### config.mk
export PLATFORM = asap7
export DESIGN_NAME = mux_arbiter
export DESIGN_NICKNAME = d
export VERILOG_FILES = /design/src/rtl/mux_arb_pkg.sv /design/src/rtl/mux.sv /design/src/rtl/mux_arbiter.sv
export SDC_FILE = /design/constraint.sdc
export NUM_CORES = 1
export LEC_CHECK = 0
export ABC_AREA = 0
export BUFFER_PORTS_ARGS = -buffer_cell BUFx2_ASAP7_75t_R
export CORE_AREA = 1 1 5.1 5.3
export CORNER = BC
export CTS_CLUSTER_DIAMETER = 50
export DETAILED_ROUTE_END_ITERATION = 10
export DIE_AREA = 0 0 6.1 6.3
export GPL_ROUTABILITY_DRIVEN = 0
export PLACE_DENSITY = 0.5
export REMOVE_ABC_BUFFERS = 1
export SYNTH_ARGS = -nofsm -noshare
export SYNTH_HDL_FRONTEND = slang
export SYNTH_SLANG_ARGS = --single-unit
### constraint.sdc
# times in ps, capacitances in fF
create_clock -name clk -period 100 [get_ports clk]
set_input_delay 0 -clock clk [delete_from_list [all_inputs] [get_ports clk]]
set_output_delay 0 -clock clk [all_outputs]
set_load 2 [all_outputs]
### src/rtl/mux_arb_pkg.sv
// Shared types and constants for the two-requester mux arbiter.
// Holds the arbiter state encoding, requester identity and mux select values.
// Imported by mux_arbiter; no logic of its own.
package mux_arb_pkg;

    typedef enum logic [1:0] {
        IDLE  = 2'd0,
        GNT_A = 2'd1,
        GNT_B = 2'd2
    } arb_state_t;

    typedef enum logic {
        REQ_A = 1'b0,
        REQ_B = 1'b1
    } requester_t;

    localparam logic SEL_A = 1'b0;
    localparam logic SEL_B = 1'b1;

endpackage : mux_arb_pkg

### src/rtl/mux.sv
// Single-bit 2:1 multiplexer.
// Latency: combinational.
// Backpressure: none; ports i_a, i_b, i_sel (0 picks i_a), o_y.
module mux (
    input  logic i_a,
    input  logic i_b,
    input  logic i_sel,
    output logic o_y
);

    assign o_y = i_sel ? i_b : i_a;

endmodule : mux

### src/rtl/mux_arbiter.sv
// Round-robin arbiter for two producers sharing one 2:1 mux path; registers selected data.
// Latency: request -> grant 1 cycle; granted data -> y/valid 1 further cycle.
// Backpressure: a grant lasts while its req is held; MUX_ARBITER_HOLD_LIMIT_EN adds hold-limit preemption.
//
// Ports: clk, rst (async active-low), req_a/req_b (level requests), a/b (data),
//        gnt_a/gnt_b (one-hot or idle), sel (0=a, 1=b), y (registered data), valid.
module mux_arbiter
    import mux_arb_pkg::*;
#(
    parameter int DATA_W   = 1,
    parameter int MAX_HOLD = 8
) (
    input  logic              clk,
    input  logic              rst,
    input  logic              req_a,
    input  logic              req_b,
    input  logic [DATA_W-1:0] a,
    input  logic [DATA_W-1:0] b,
    output logic              gnt_a,
    output logic              gnt_b,
    output logic              sel,
    output logic [DATA_W-1:0] y,
    output logic              valid
);

    if (MAX_HOLD < 2) begin : g_max_hold_bad
        $error("mux_arbiter: MAX_HOLD must be at least 2");
    end

    arb_state_t        r_state;
    arb_state_t        w_next;
    requester_t        r_last;
    logic              r_sel;
    logic [DATA_W-1:0] r_y;
    logic              r_valid;
    logic [DATA_W-1:0] w_mux_y;

`ifdef MUX_ARBITER_HOLD_LIMIT_EN
    localparam int CNT_W = $clog2(MAX_HOLD);

    logic [CNT_W-1:0] r_hold_cnt;
    logic             w_hold_max;

    assign w_hold_max = (r_hold_cnt == CNT_W'(MAX_HOLD - 1));

    // Cleared on any state change (covers every grant entry), saturates while the grant is kept.
    always_ff @(posedge clk or negedge rst) begin
        if (!rst) begin
            r_hold_cnt <= '0;
        end else if (w_next != r_state) begin
            r_hold_cnt <= '0;
        end else if (r_state != IDLE && !w_hold_max) begin
            r_hold_cnt <= r_hold_cnt + 1'b1;
        end
    end
`endif

    // State register
    always_ff @(posedge clk or negedge rst) begin
        if (!rst) begin
            r_state <= IDLE;
        end else begin
            r_state <= w_next;
        end
    end

    // Next-state logic: handover goes straight to the other grant with no IDLE bubble.
    always_comb begin
        w_next = r_state;
        case (r_state)
            IDLE: begin
                if (req_a && req_b) begin
                    w_next = (r_last == REQ_A) ? GNT_B : GNT_A;
                end else if (req_a) begin
                    w_next = GNT_A;
                end else if (req_b) begin
                    w_next = GNT_B;
                end
            end
            GNT_A: begin
                if (!req_a) begin
                    w_next = req_b ? GNT_B : IDLE;
                end
`ifdef MUX_ARBITER_HOLD_LIMIT_EN
                else if (w_hold_max && req_b) begin
                    w_next = GNT_B;
                end
`endif
            end
            GNT_B: begin
                if (!req_b) begin
                    w_next = req_a ? GNT_A : IDLE;
                end
`ifdef MUX_ARBITER_HOLD_LIMIT_EN
                else if (w_hold_max && req_a) begin
                    w_next = GNT_A;
                end
`endif
            end
            default: w_next = IDLE;
        endcase
    end

    // Output decode: grants come straight off the state register.
    always_comb begin
        gnt_a = (r_state == GNT_A);
        gnt_b = (r_state == GNT_B);
    end

    // Combinational select feeding the y register, one mux cell per bit.
    for (genvar gi = 0; gi < DATA_W; gi++) begin : g_mux
        mux u_mux (
            .i_a   (a[gi]),
            .i_b   (b[gi]),
            .i_sel (r_sel),
            .o_y   (w_mux_y[gi])
        );
    end

    // Datapath and round-robin memory. sel/last only change on entry to a grant
    // state, so they hold their value through IDLE.
    always_ff @(posedge clk or negedge rst) begin
        if (!rst) begin
            r_sel   <= SEL_A;
            r_last  <= REQ_B;
            r_y     <= '0;
            r_valid <= 1'b0;
        end else begin
            r_y     <= w_mux_y;
            r_valid <= gnt_a | gnt_b;
            if (w_next == GNT_A) begin
                r_sel  <= SEL_A;
                r_last <= REQ_A;
            end else if (w_next == GNT_B) begin
                r_sel  <= SEL_B;
                r_last <= REQ_B;
            end
        end
    end

    assign sel   = r_sel;
    assign y     = r_y;
    assign valid = r_valid;

endmodule : mux_arbiter
==> results of run 1 <==
## tightest hold or removal path: stages
cell                delay [ps]
BUFx2_ASAP7_75t_R           10
BUFx2_ASAP7_75t_R           16
OA21x2_ASAP7_75t_R          13
## power breakdown
group / total, mW / internal (mW) / switching [mW]
Combinational: 0.186 / 0.114 / 0.0714
Clock: 0.0706 / 0.0398 / 0.0308
Sequential: 0.122 / 0.107 / 0.0156
## sequential cells by signal, indices dropped and copies added, names as in the netlist
name	count
y	1
valid	1
sel	1
r_last	1
r_state	2
## final cells by class
| type | count | share of cell area, % |
|---|---|---|
| clock buffer | 3 | 2.65 |
| multi-input combinational | 19 | 23.0 |
| sequential | 6 | 27.6 |
| inverter | 6 | 3.71 |
| tap | 30 | 10.6 |
| tie | 6 | 3.18 |
| timing repair buffer | 28 | 29.3 |
## final timing paths
check | slack [ps] | to | start | cells after the start
min in group asynchronous | 4 | r_state[1] | rst | 4
worst max-delay path | -18 | gnt_b | r_state[1] | 4
worst min-delay path | 1 | r_state[1] | req_b | 3
worst min register to register | 56 | r_last | r_last | 2
worst max register to register | -18 | r_state[0] | r_state[0] | 4
max in group asynchronous | 76 | r_last | rst | 4
## timing repair
action	4_1_cts	5_1_grt
hold buffers	9	0
hold endpoints to repair	11	0
pin swaps	2	5
endpoints found under the setup margin	8	8
resized for setup	7	3
setup buffers	5	2
## metrics by stage
stage | power [mW] | cells | area (um^2)
3_5_place_dp | 0.257 | 79 | 6.50
3_3_place_gp | 0.257 | 79 | 6.50
4_1_cts | 0.367 | 96 | 7.99
6_report | 0.379 | 98 | 8.25
2_1_floorplan | 0.214 | 37 | 4.67
5_1_grt | 0.393 | 98 | 8.25
## layout by cell type (no fill, tap or decap)
cell type | netlist | final
DFFASRHQNx1_ASAP7_75t_R | 6 | 6
OA21x2_ASAP7_75t_R | 4 | 4
OAI21x1_ASAP7_75t_R | 1 | 1
TIEHIx1_ASAP7_75t_R | 1 | 6
BUFx2_ASAP7_75t_R | 0 | 19
INVx3_ASAP7_75t_R | 1 | 1
AND2x2_ASAP7_75t_R | 5 | 4
AND2x4_ASAP7_75t_R | 0 | 1
AO21x1_ASAP7_75t_R | 2 | 2
BUFx6f_ASAP7_75t_R | 1 | 3
NAND2x1_ASAP7_75t_R | 3 | 3
INVx1_ASAP7_75t_R | 5 | 4
BUFx4f_ASAP7_75t_R | 0 | 1
AO222x2_ASAP7_75t_R | 1 | 1
NOR2x1_ASAP7_75t_R | 2 | 2
BUFx3_ASAP7_75t_R | 0 | 8
OR2x2_ASAP7_75t_R | 1 | 1
INVx2_ASAP7_75t_R | 0 | 1
## metal layers
layer,global-route usage [%],share of wire (%)
M7,0,0
M6,0,0
M5,2.72,5.8
M4,1.38,9.3
M3,4.72,41
M2,7.05,42
## logic make-up (layout without fill, tap and decap cells)
logic type	after synthesis	count (layout)	synth area share [%]
AO/OA/AOI/OAI	8	8	19.0
buffers and inverters	7	37	9.52
flip-flops	6	6	49.5
other	1	6	0.952
AND/OR/NAND/NOR	11	11	21.0
==> metrics.txt, run 1 <==
outcome finished, violations left; failing checks negative setup slack; top post-synthesis cells by count 6 x DFFASRHQNx1_ASAP7_75t_R, 5 x AND2x2_ASAP7_75t_R, 5 x INVx1_ASAP7_75t_R; static leakage power roughly 4.3 nW; area of combinational cells with multiple inputs between 1.5 and 2 um^2; post-route ant nets 0; cell at the root of the clock tree BUFx2_ASAP7_75t_R; maximum level of the CTS H-tree 1; TritonCTS clock tree done; count of routing violations after the opening detailed-route iteration 17; Yosys reg bits 6; clock latency at the later pin of the worst-skew pair 26 ps; crit-path max FO 5; kind of start point of the critical path register; number of diodes 0; asr flop ratio synth between 90% and 100%; routed via count 378; post-route minimum period around 120 ps; sequential area share after synthesis slightly below 50%; summed instance area of the synthesized netlist 4.59 um^2; final worst path period share 118%; setup TNS -100 ps; Max Slew Vio Count 0; number of iterations in the first detailed-routing pass 3; Post-Synthesis Mean Instance Area 0.139 um^2; max-cap viol count 0; list of cells traversed by the critical path BUFx6f -> INVx3 -> AND2x4 -> BUFx6f; worst clock skew 1.20 ps; final-layout worst hold slack a little over 1 ps; number of hold violations in the final report 0; layout-stage area growth over the synthesis result 79.7%; input/output buffers 10; kind of critical path register to output pin; required time reported for the critical path endpoint ~100 ps; most used standard cell by instance count after synthesis DFFASRHQNx1_ASAP7_75t_R; worst min-delay path class input pin to register; CP endpoint kind output pin; FILL cells 99; Die Area 38.4 um^2; hpwl dp 63.1 um; count of pins on the block boundary 11; crit path max-delay cell type DFFASRHQNx1_ASAP7_75t_R; Post-Route WL 86 um; top-area cell type share of the netlist area 49.5%; area taken by flip-flops and latches between 2 and 2.5 um^2; num rows 15; Final Setup Violations 8; Max Clock Freq 8.50 GHz; sum of M4 wire segment lengths after detailed routing around 8 um; Yosys Warn Count 1; maximum count of clock buffers along a single path 2; largest area contributor in the netlist DFFASRHQNx1_ASAP7_75t_R; drt wl/cell between 0.8 and 0.9 um; pre-CTS WS -14.7 ps; critical path data arrival time 118 ps; final standard cell utilization of the core between 50% and 60%; share of cells above drive strength 1 64.7%; power density over the cells 45,900 mW/mm^2; family with the most delay on the worst path flip-flops; All-Layer GR Usage 3.14%; maximum number of pins on one net before global-route repair 7; Die Span X 6.10 um; transition at the pin with the smallest max-transition slack 31.6 ps; relative max-transition margin 90.1%; wire length on M3 35 um; Post-Synthesis Cells 33; vias in the first global route 363; CTS sink cnt 6; standard cell core area roughly 16 um^2; DIE HEIGHT 6.30 um; gr ovfl total 0; leading register cell type out of synthesis DFFASRHQNx1_ASAP7_75t_R; first-pass GRT wire length 148 um; distinct cell type count of the synthesized netlist 13; delay of the slowest critical-path stage 41 ps; vias per cell 3.86; final layout net count 76; starting utilization of the core area ~28%; M2 layer wirelength in the final routing 36 um; Residual DRC 0; most used cell along the critical path BUFx6f_ASAP7_75t_R; clock slew at the register clock pins of the worst setup and hold paths 9 ps; least setup slack across all paths after layout -17.6 ps; RSZ-0062 raised after global routing yes; crit path buf inv count 3; maximum ir drop on the vdd rail between 8 and 9 mV; CTS Buf Count 3; largest cells by area after synthesis DFFASRHQNx1_ASAP7_75t_R 50%, AND2x2_ASAP7_75t_R 9.5%, OA21x2_ASAP7_75t_R 8.9%, NAND2x1_ASAP7_75t_R 5.7%, INVx1_ASAP7_75t_R 4.8%
(Power assumes the default switching activity.)
==> inputs of run 2 (changes only) <==
- PLACE_DENSITY: 0.5 -> 0.48
- clock period: 100 -> 130 ps (I/O delays scaled with it)
==> run 2 against run 1 <==
  * The flow now finishes without violations
  * Critical endpoint is now gnt_a
  * Die area unchanged
  * Largest cell class is now flip-flops and latches
  * Clock skew down 0.10 ps
  * Cell area down 9.5%
  * Register-to-register slack better by 24 ps
  * Critical path type unchanged
  * Cell count down 6.1%
  * Power down 30%
  * Sequential power down 22%
  * Combinational power down 39%
  * Via count up 6.1%
  * Non-clock buffer count down 6
  * Global-route usage up 0.17 points
==> metrics.txt, run 2 (synthesized netlist as in run 1, its figures left out) <==
count of routing violations after the opening detailed-route iteration 0; first-pass GRT wire length 155 um; leading cell type in the layout, fill and taps excluded BUFx2_ASAP7_75t_R; starting utilization of the core area 28.0%; transition at the pin with the smallest max-transition slack approximately 32 ps; num rows 15; CTS Buf Count 3; Die Span X just over 6 um; hpwl dp 68.7 um; All-Layer GR Usage 3.32%; share of cells above drive strength 1 59.7%; clock latency at the later pin of the worst-skew pair 26 ps; Max Slew Vio Count 0; input/output buffers 10; crit-path max FO 5; gr ovfl total 0; least setup slack across all paths after layout between 4 and 5 ps; final layout net count 70; kind of critical path register to output pin; M2 layer wirelength in the final routing 30 um; most frequent cells in the layout 22 x BUFx2_ASAP7_75t_R, 6 x DFFASRHQNx1_ASAP7_75t_R, 6 x TIEHIx1_ASAP7_75t_R, 5 x INVx1_ASAP7_75t_R, 5 x AND2x2_ASAP7_75t_R; maximum number of pins on one net before global-route repair 8; relative max-transition margin around 90%; worst min-delay path class input pin to register; count of pins on the block boundary 11; critical path data arrival time 125 ps; RSZ-0062 raised after global routing no; clock slew at the register clock pins of the worst setup and hold paths between 9 and 10 ps; max FFs per register 2; setup TNS 0 ps; post-layout total power approximately 0.26 mW; Die Area 38.4 um^2; number of iterations in the first detailed-routing pass 1; outcome completed; TritonCTS clock tree done; number of hold violations in the final report 0; static leakage power 3.45 nW; Final Setup Violations 0; max-cap viol count 0; Residual DRC 0; CP endpoint kind output pin; cell at the root of the clock tree BUFx2_ASAP7_75t_R; vias in the first global route 369; maximum count of clock buffers along a single path 2; final standard cell utilization of the core 45.5%; vias per cell about 4.4; DIE HEIGHT approximately 6.3 um; register with the most flip-flops r_state; worst clock skew 1.10 ps; Max Clock Freq 7.99 GHz; maximum level of the CTS H-tree 1; number of diodes 0; final worst path period share 96.3%; kind of start point of the critical path register; pre-CTS WS about 8.5 ps; Post-Route WL 91 um; layout-stage area growth over the synthesis result 62.5%; CTS sink cnt 6; wire length on M3 between 40 and 50 um; post-route minimum period 125 ps; standard cell core area 16.4 um^2; maximum ir drop on the vdd rail 7.08 mV; post-route ant nets 0; power density over the cells 35,300 mW/mm^2; required time reported for the critical path endpoint 130 ps; routed via count 401; drt wl/cell 0.989 um; sum of M4 wire segment lengths after detailed routing 9 um
==> run 2: changes by cell type in the layout (fill, tap and decap cells not counted), sizes merged <==
| cell | change |
|---|---|
| BUF | -6 |
==> run 2: worst paths after layout <==
path,slack [ps],depth (start not counted),startpoint,to
worst min register to register,57,2,r_last,r_last
max in group asynchronous,106,4,rst,r_last
worst max-delay path,5,3,r_state[0],gnt_a
min in group asynchronous,3,4,rst,y
worst min-delay path,1,3,req_b,r_state[1]
worst max register to register,6,4,r_state[0],r_state[0]
==> run 2: final cells by class <==
class,instances,area [um^2]
Tap cell,30,0.875
Clock buffer,3,0.219
Inverter,6,0.292
Multi-Input combinational cell,19,1.84
Sequential cell,6,2.27
Timing Repair Buffer,22,1.71
Tie cell,6,0.262
Fill cell,91,8.94
==> run 2: worst max-delay path: stages, from the launching register on <==
cell and delay (ps):
DFFASRHQNx1_ASAP7_75t_R 50, INVx1_ASAP7_75t_R 16, AND2x2_ASAP7_75t_R 17, BUFx2_ASAP7_75t_R 15
==> run 2: metal layers <==
layer  vias to the layer above  track usage (%)  part of all wire [%]
M1                         154                -                     -
M2                         218             5.80                    33
M3                          21             6.18                    49
M4                           8             1.61                   9.9
M5                           0             2.83                   5.5
M6                           0                0                     0
M7                           -                0                     0
==> run 2: report_power, final <==
part / total [mW] / leakage, nW / internal (mW) / switching (mW)
clock network: 0.0551 / 0.130 / 0.0306 / 0.0244
registers: 0.0953 / 0.698 / 0.0821 / 0.0132
logic: 0.113 / 2.62 / 0.0644 / 0.0487
==> run 2: what timing repair did <==
item | in CTS | in global routing
endpoints found under the hold margin | 11 | 0
endpoints found under the setup margin | 2 | 1
setup buffers | 1 | 2
resized for setup | 0 | 0
hold buffers | 9 | 0
==> run 2: per-stage QoR <==
step	instances	cell area, um^2	hold slack (ps)
2_1_floorplan	37	4.67	-25.8
3_3_place_gp	77	6.27	2.40
3_5_place_dp	77	6.27	2.53
4_1_cts	90	7.29	1.01
5_1_grt	92	7.46	0.706
6_report	92	7.46	1.30
==> inputs of run 3 (changes only) <==
- clock period: 130 -> 140 ps (I/O delays scaled with it)
==> run 3 against run 2 <==
  * Core utilization shrank 2.0 points
  * Wire length shrank 2.2%
  * First-iteration DRC count is the same
  * Flip-flop and latch count is the same
  * Sequential power shrank 2.4%
  * Global-route usage is essentially flat
  * Clock power shrank 7.4%
  * Clock-buffer cell count is the same
  * Clock skew is essentially flat
  * Register-to-register slack gained 10 ps
  * Critical path depth is the same
==> metrics.txt, run 3 (synthesized netlist as in run 1, its figures left out) <==
outcome completed; Max Slew Vio Count 0; count of pins on the block boundary 11; gr ovfl total 0; power density over the cells about 33,000 mW/mm^2; final worst path period share 93.5%; # hold bufs at CTS 9; clock latency at the later pin of the worst-skew pair 26 ps; post-route minimum period 131 ps; All-Layer GR Usage 3.30%; Post-CTS Setup Inserts 0; worst min-delay path class input pin to register; input/output buffers 10; crit-path max FO 7; count of routing violations after the opening detailed-route iteration 0; starting utilization of the core area 28.0%; Residual DRC 0; CTS sink cnt 6; FILL cells 90; number of instances resized during post-cts repair 0; num rows 15; TritonCTS clock tree done; Die Span X 6.10 um; post-route ant nets 0; leading cell type in the layout, fill and taps excluded BUFx2_ASAP7_75t_R; standard cell core area about 16 um^2; most frequent cells in the layout 22 x BUFx2_ASAP7_75t_R, 6 x DFFASRHQNx1_ASAP7_75t_R, 6 x TIEHIx1_ASAP7_75t_R, 5 x INVx1_ASAP7_75t_R, 5 x AND2x2_ASAP7_75t_R; number of hold violations in the final report 0; Max Clock Freq 7.64 GHz; depth of the most critical reg-to-reg path 3; relative max-transition margin 83.0%; setup TNS 0 ps; M2 layer wirelength in the final routing roughly 29 um; Final Setup Violations 0; vias in the first global route 369; wire length on M3 44 um; max-cap viol count 0; worst clock skew 1.11 ps; vias per cell approximately 4.5; critical path data arrival time roughly 130 ps; sum of M4 wire segment lengths after detailed routing 9 um; max FFs per register 2; RSZ-0062 raised after global routing no; routed via count 399; least setup slack across all paths after layout 9.06 ps; pre-CTS WS 18.5 ps; share of cells above drive strength 1 57.6%; required time reported for the critical path endpoint 140 ps; number of diodes 0; final layout net count 67; clock slew at the register clock pins of the worst setup and hold paths 9 ps; Post-Route WL 89 um; CTS Buf Count 3; DIE HEIGHT 6.30 um; maximum ir drop on the vdd rail 6.29 mV; CP endpoint kind output pin; register with the most flip-flops r_state; cell at the root of the clock tree BUFx2_ASAP7_75t_R; kind of critical path register to output pin; hpwl dp between 60 and 70 um; transition at the pin with the smallest max-transition slack between 50 and 60 ps; Die Area 38.4 um^2; first-pass GRT wire length between 150 and 200 um; kind of start point of the critical path register; layout-stage area growth over the synthesis result 55.5%; maximum count of clock buffers along a single path 2; maximum number of pins on one net before global-route repair 8; maximum level of the CTS H-tree 1; number of iterations in the first detailed-routing pass 1; Hold Path Depth 3; drt wl/cell 1.00 um; static leakage power 3.12 nW
## run 3: critical path, stage by stage (launching register included)
cell and delay, ps:
DFFASRHQNx1_ASAP7_75t_R 61, INVx3_ASAP7_75t_R 10, AND2x2_ASAP7_75t_R 17, BUFx2_ASAP7_75t_R 15
## run 3: worst paths after layout
path                              end  slack (ps)       start
setup / recovery                gnt_b           9  r_state[1]
hold / removal             r_state[1]           1       req_b
setup reg to reg                  sel          16  r_state[1]
hold reg to reg                r_last          57      r_last
max in group asynchronous      r_last         116         rst
min in group asynchronous           y           3         rst
## run 3: power breakdown
group | switching [mW] | internal [mW]
combinational | 0.0387 | 0.0518
clock | 0.0226 | 0.0284
sequential | 0.0168 | 0.0762
## run 3: per-stage QoR
stage	cell area [um^2]	utilization [%]	hold WS (ps)	std cells	total power, mW
6_report	7.14	43.6	1.46	89	0.235
5_1_grt	7.14	43.6	0.706	89	0.244
4_1_cts	7.14	43.6	1.01	89	0.235
3_5_place_dp	6.27	38.2	2.53	77	0.177
3_3_place_gp	6.27	38.2	2.40	77	0.177
2_1_floorplan	4.67	-	-25.8	37	0.153
## run 3: cell type report
cell class	count	area, um^2	share of cell area, %
Clock buffer	3	0.219	3.06
Inverter	6	0.292	4.08
Multi-Input combinational cell	19	1.84	25.7
Sequential cell	6	2.27	31.8
Tap cell	30	0.875	12.2
Tie cell	6	0.262	3.67
Timing Repair Buffer	19	1.39	19.4
## run 3: routing by layer
layer	track usage, %	vias up	part of all wire, %
M7	0	-	0
M6	0	0	0
M5	2.83	0	5.6
M4	1.61	8	10
M3	6.18	27	49
M2	5.69	216	33
M1	-	148	-
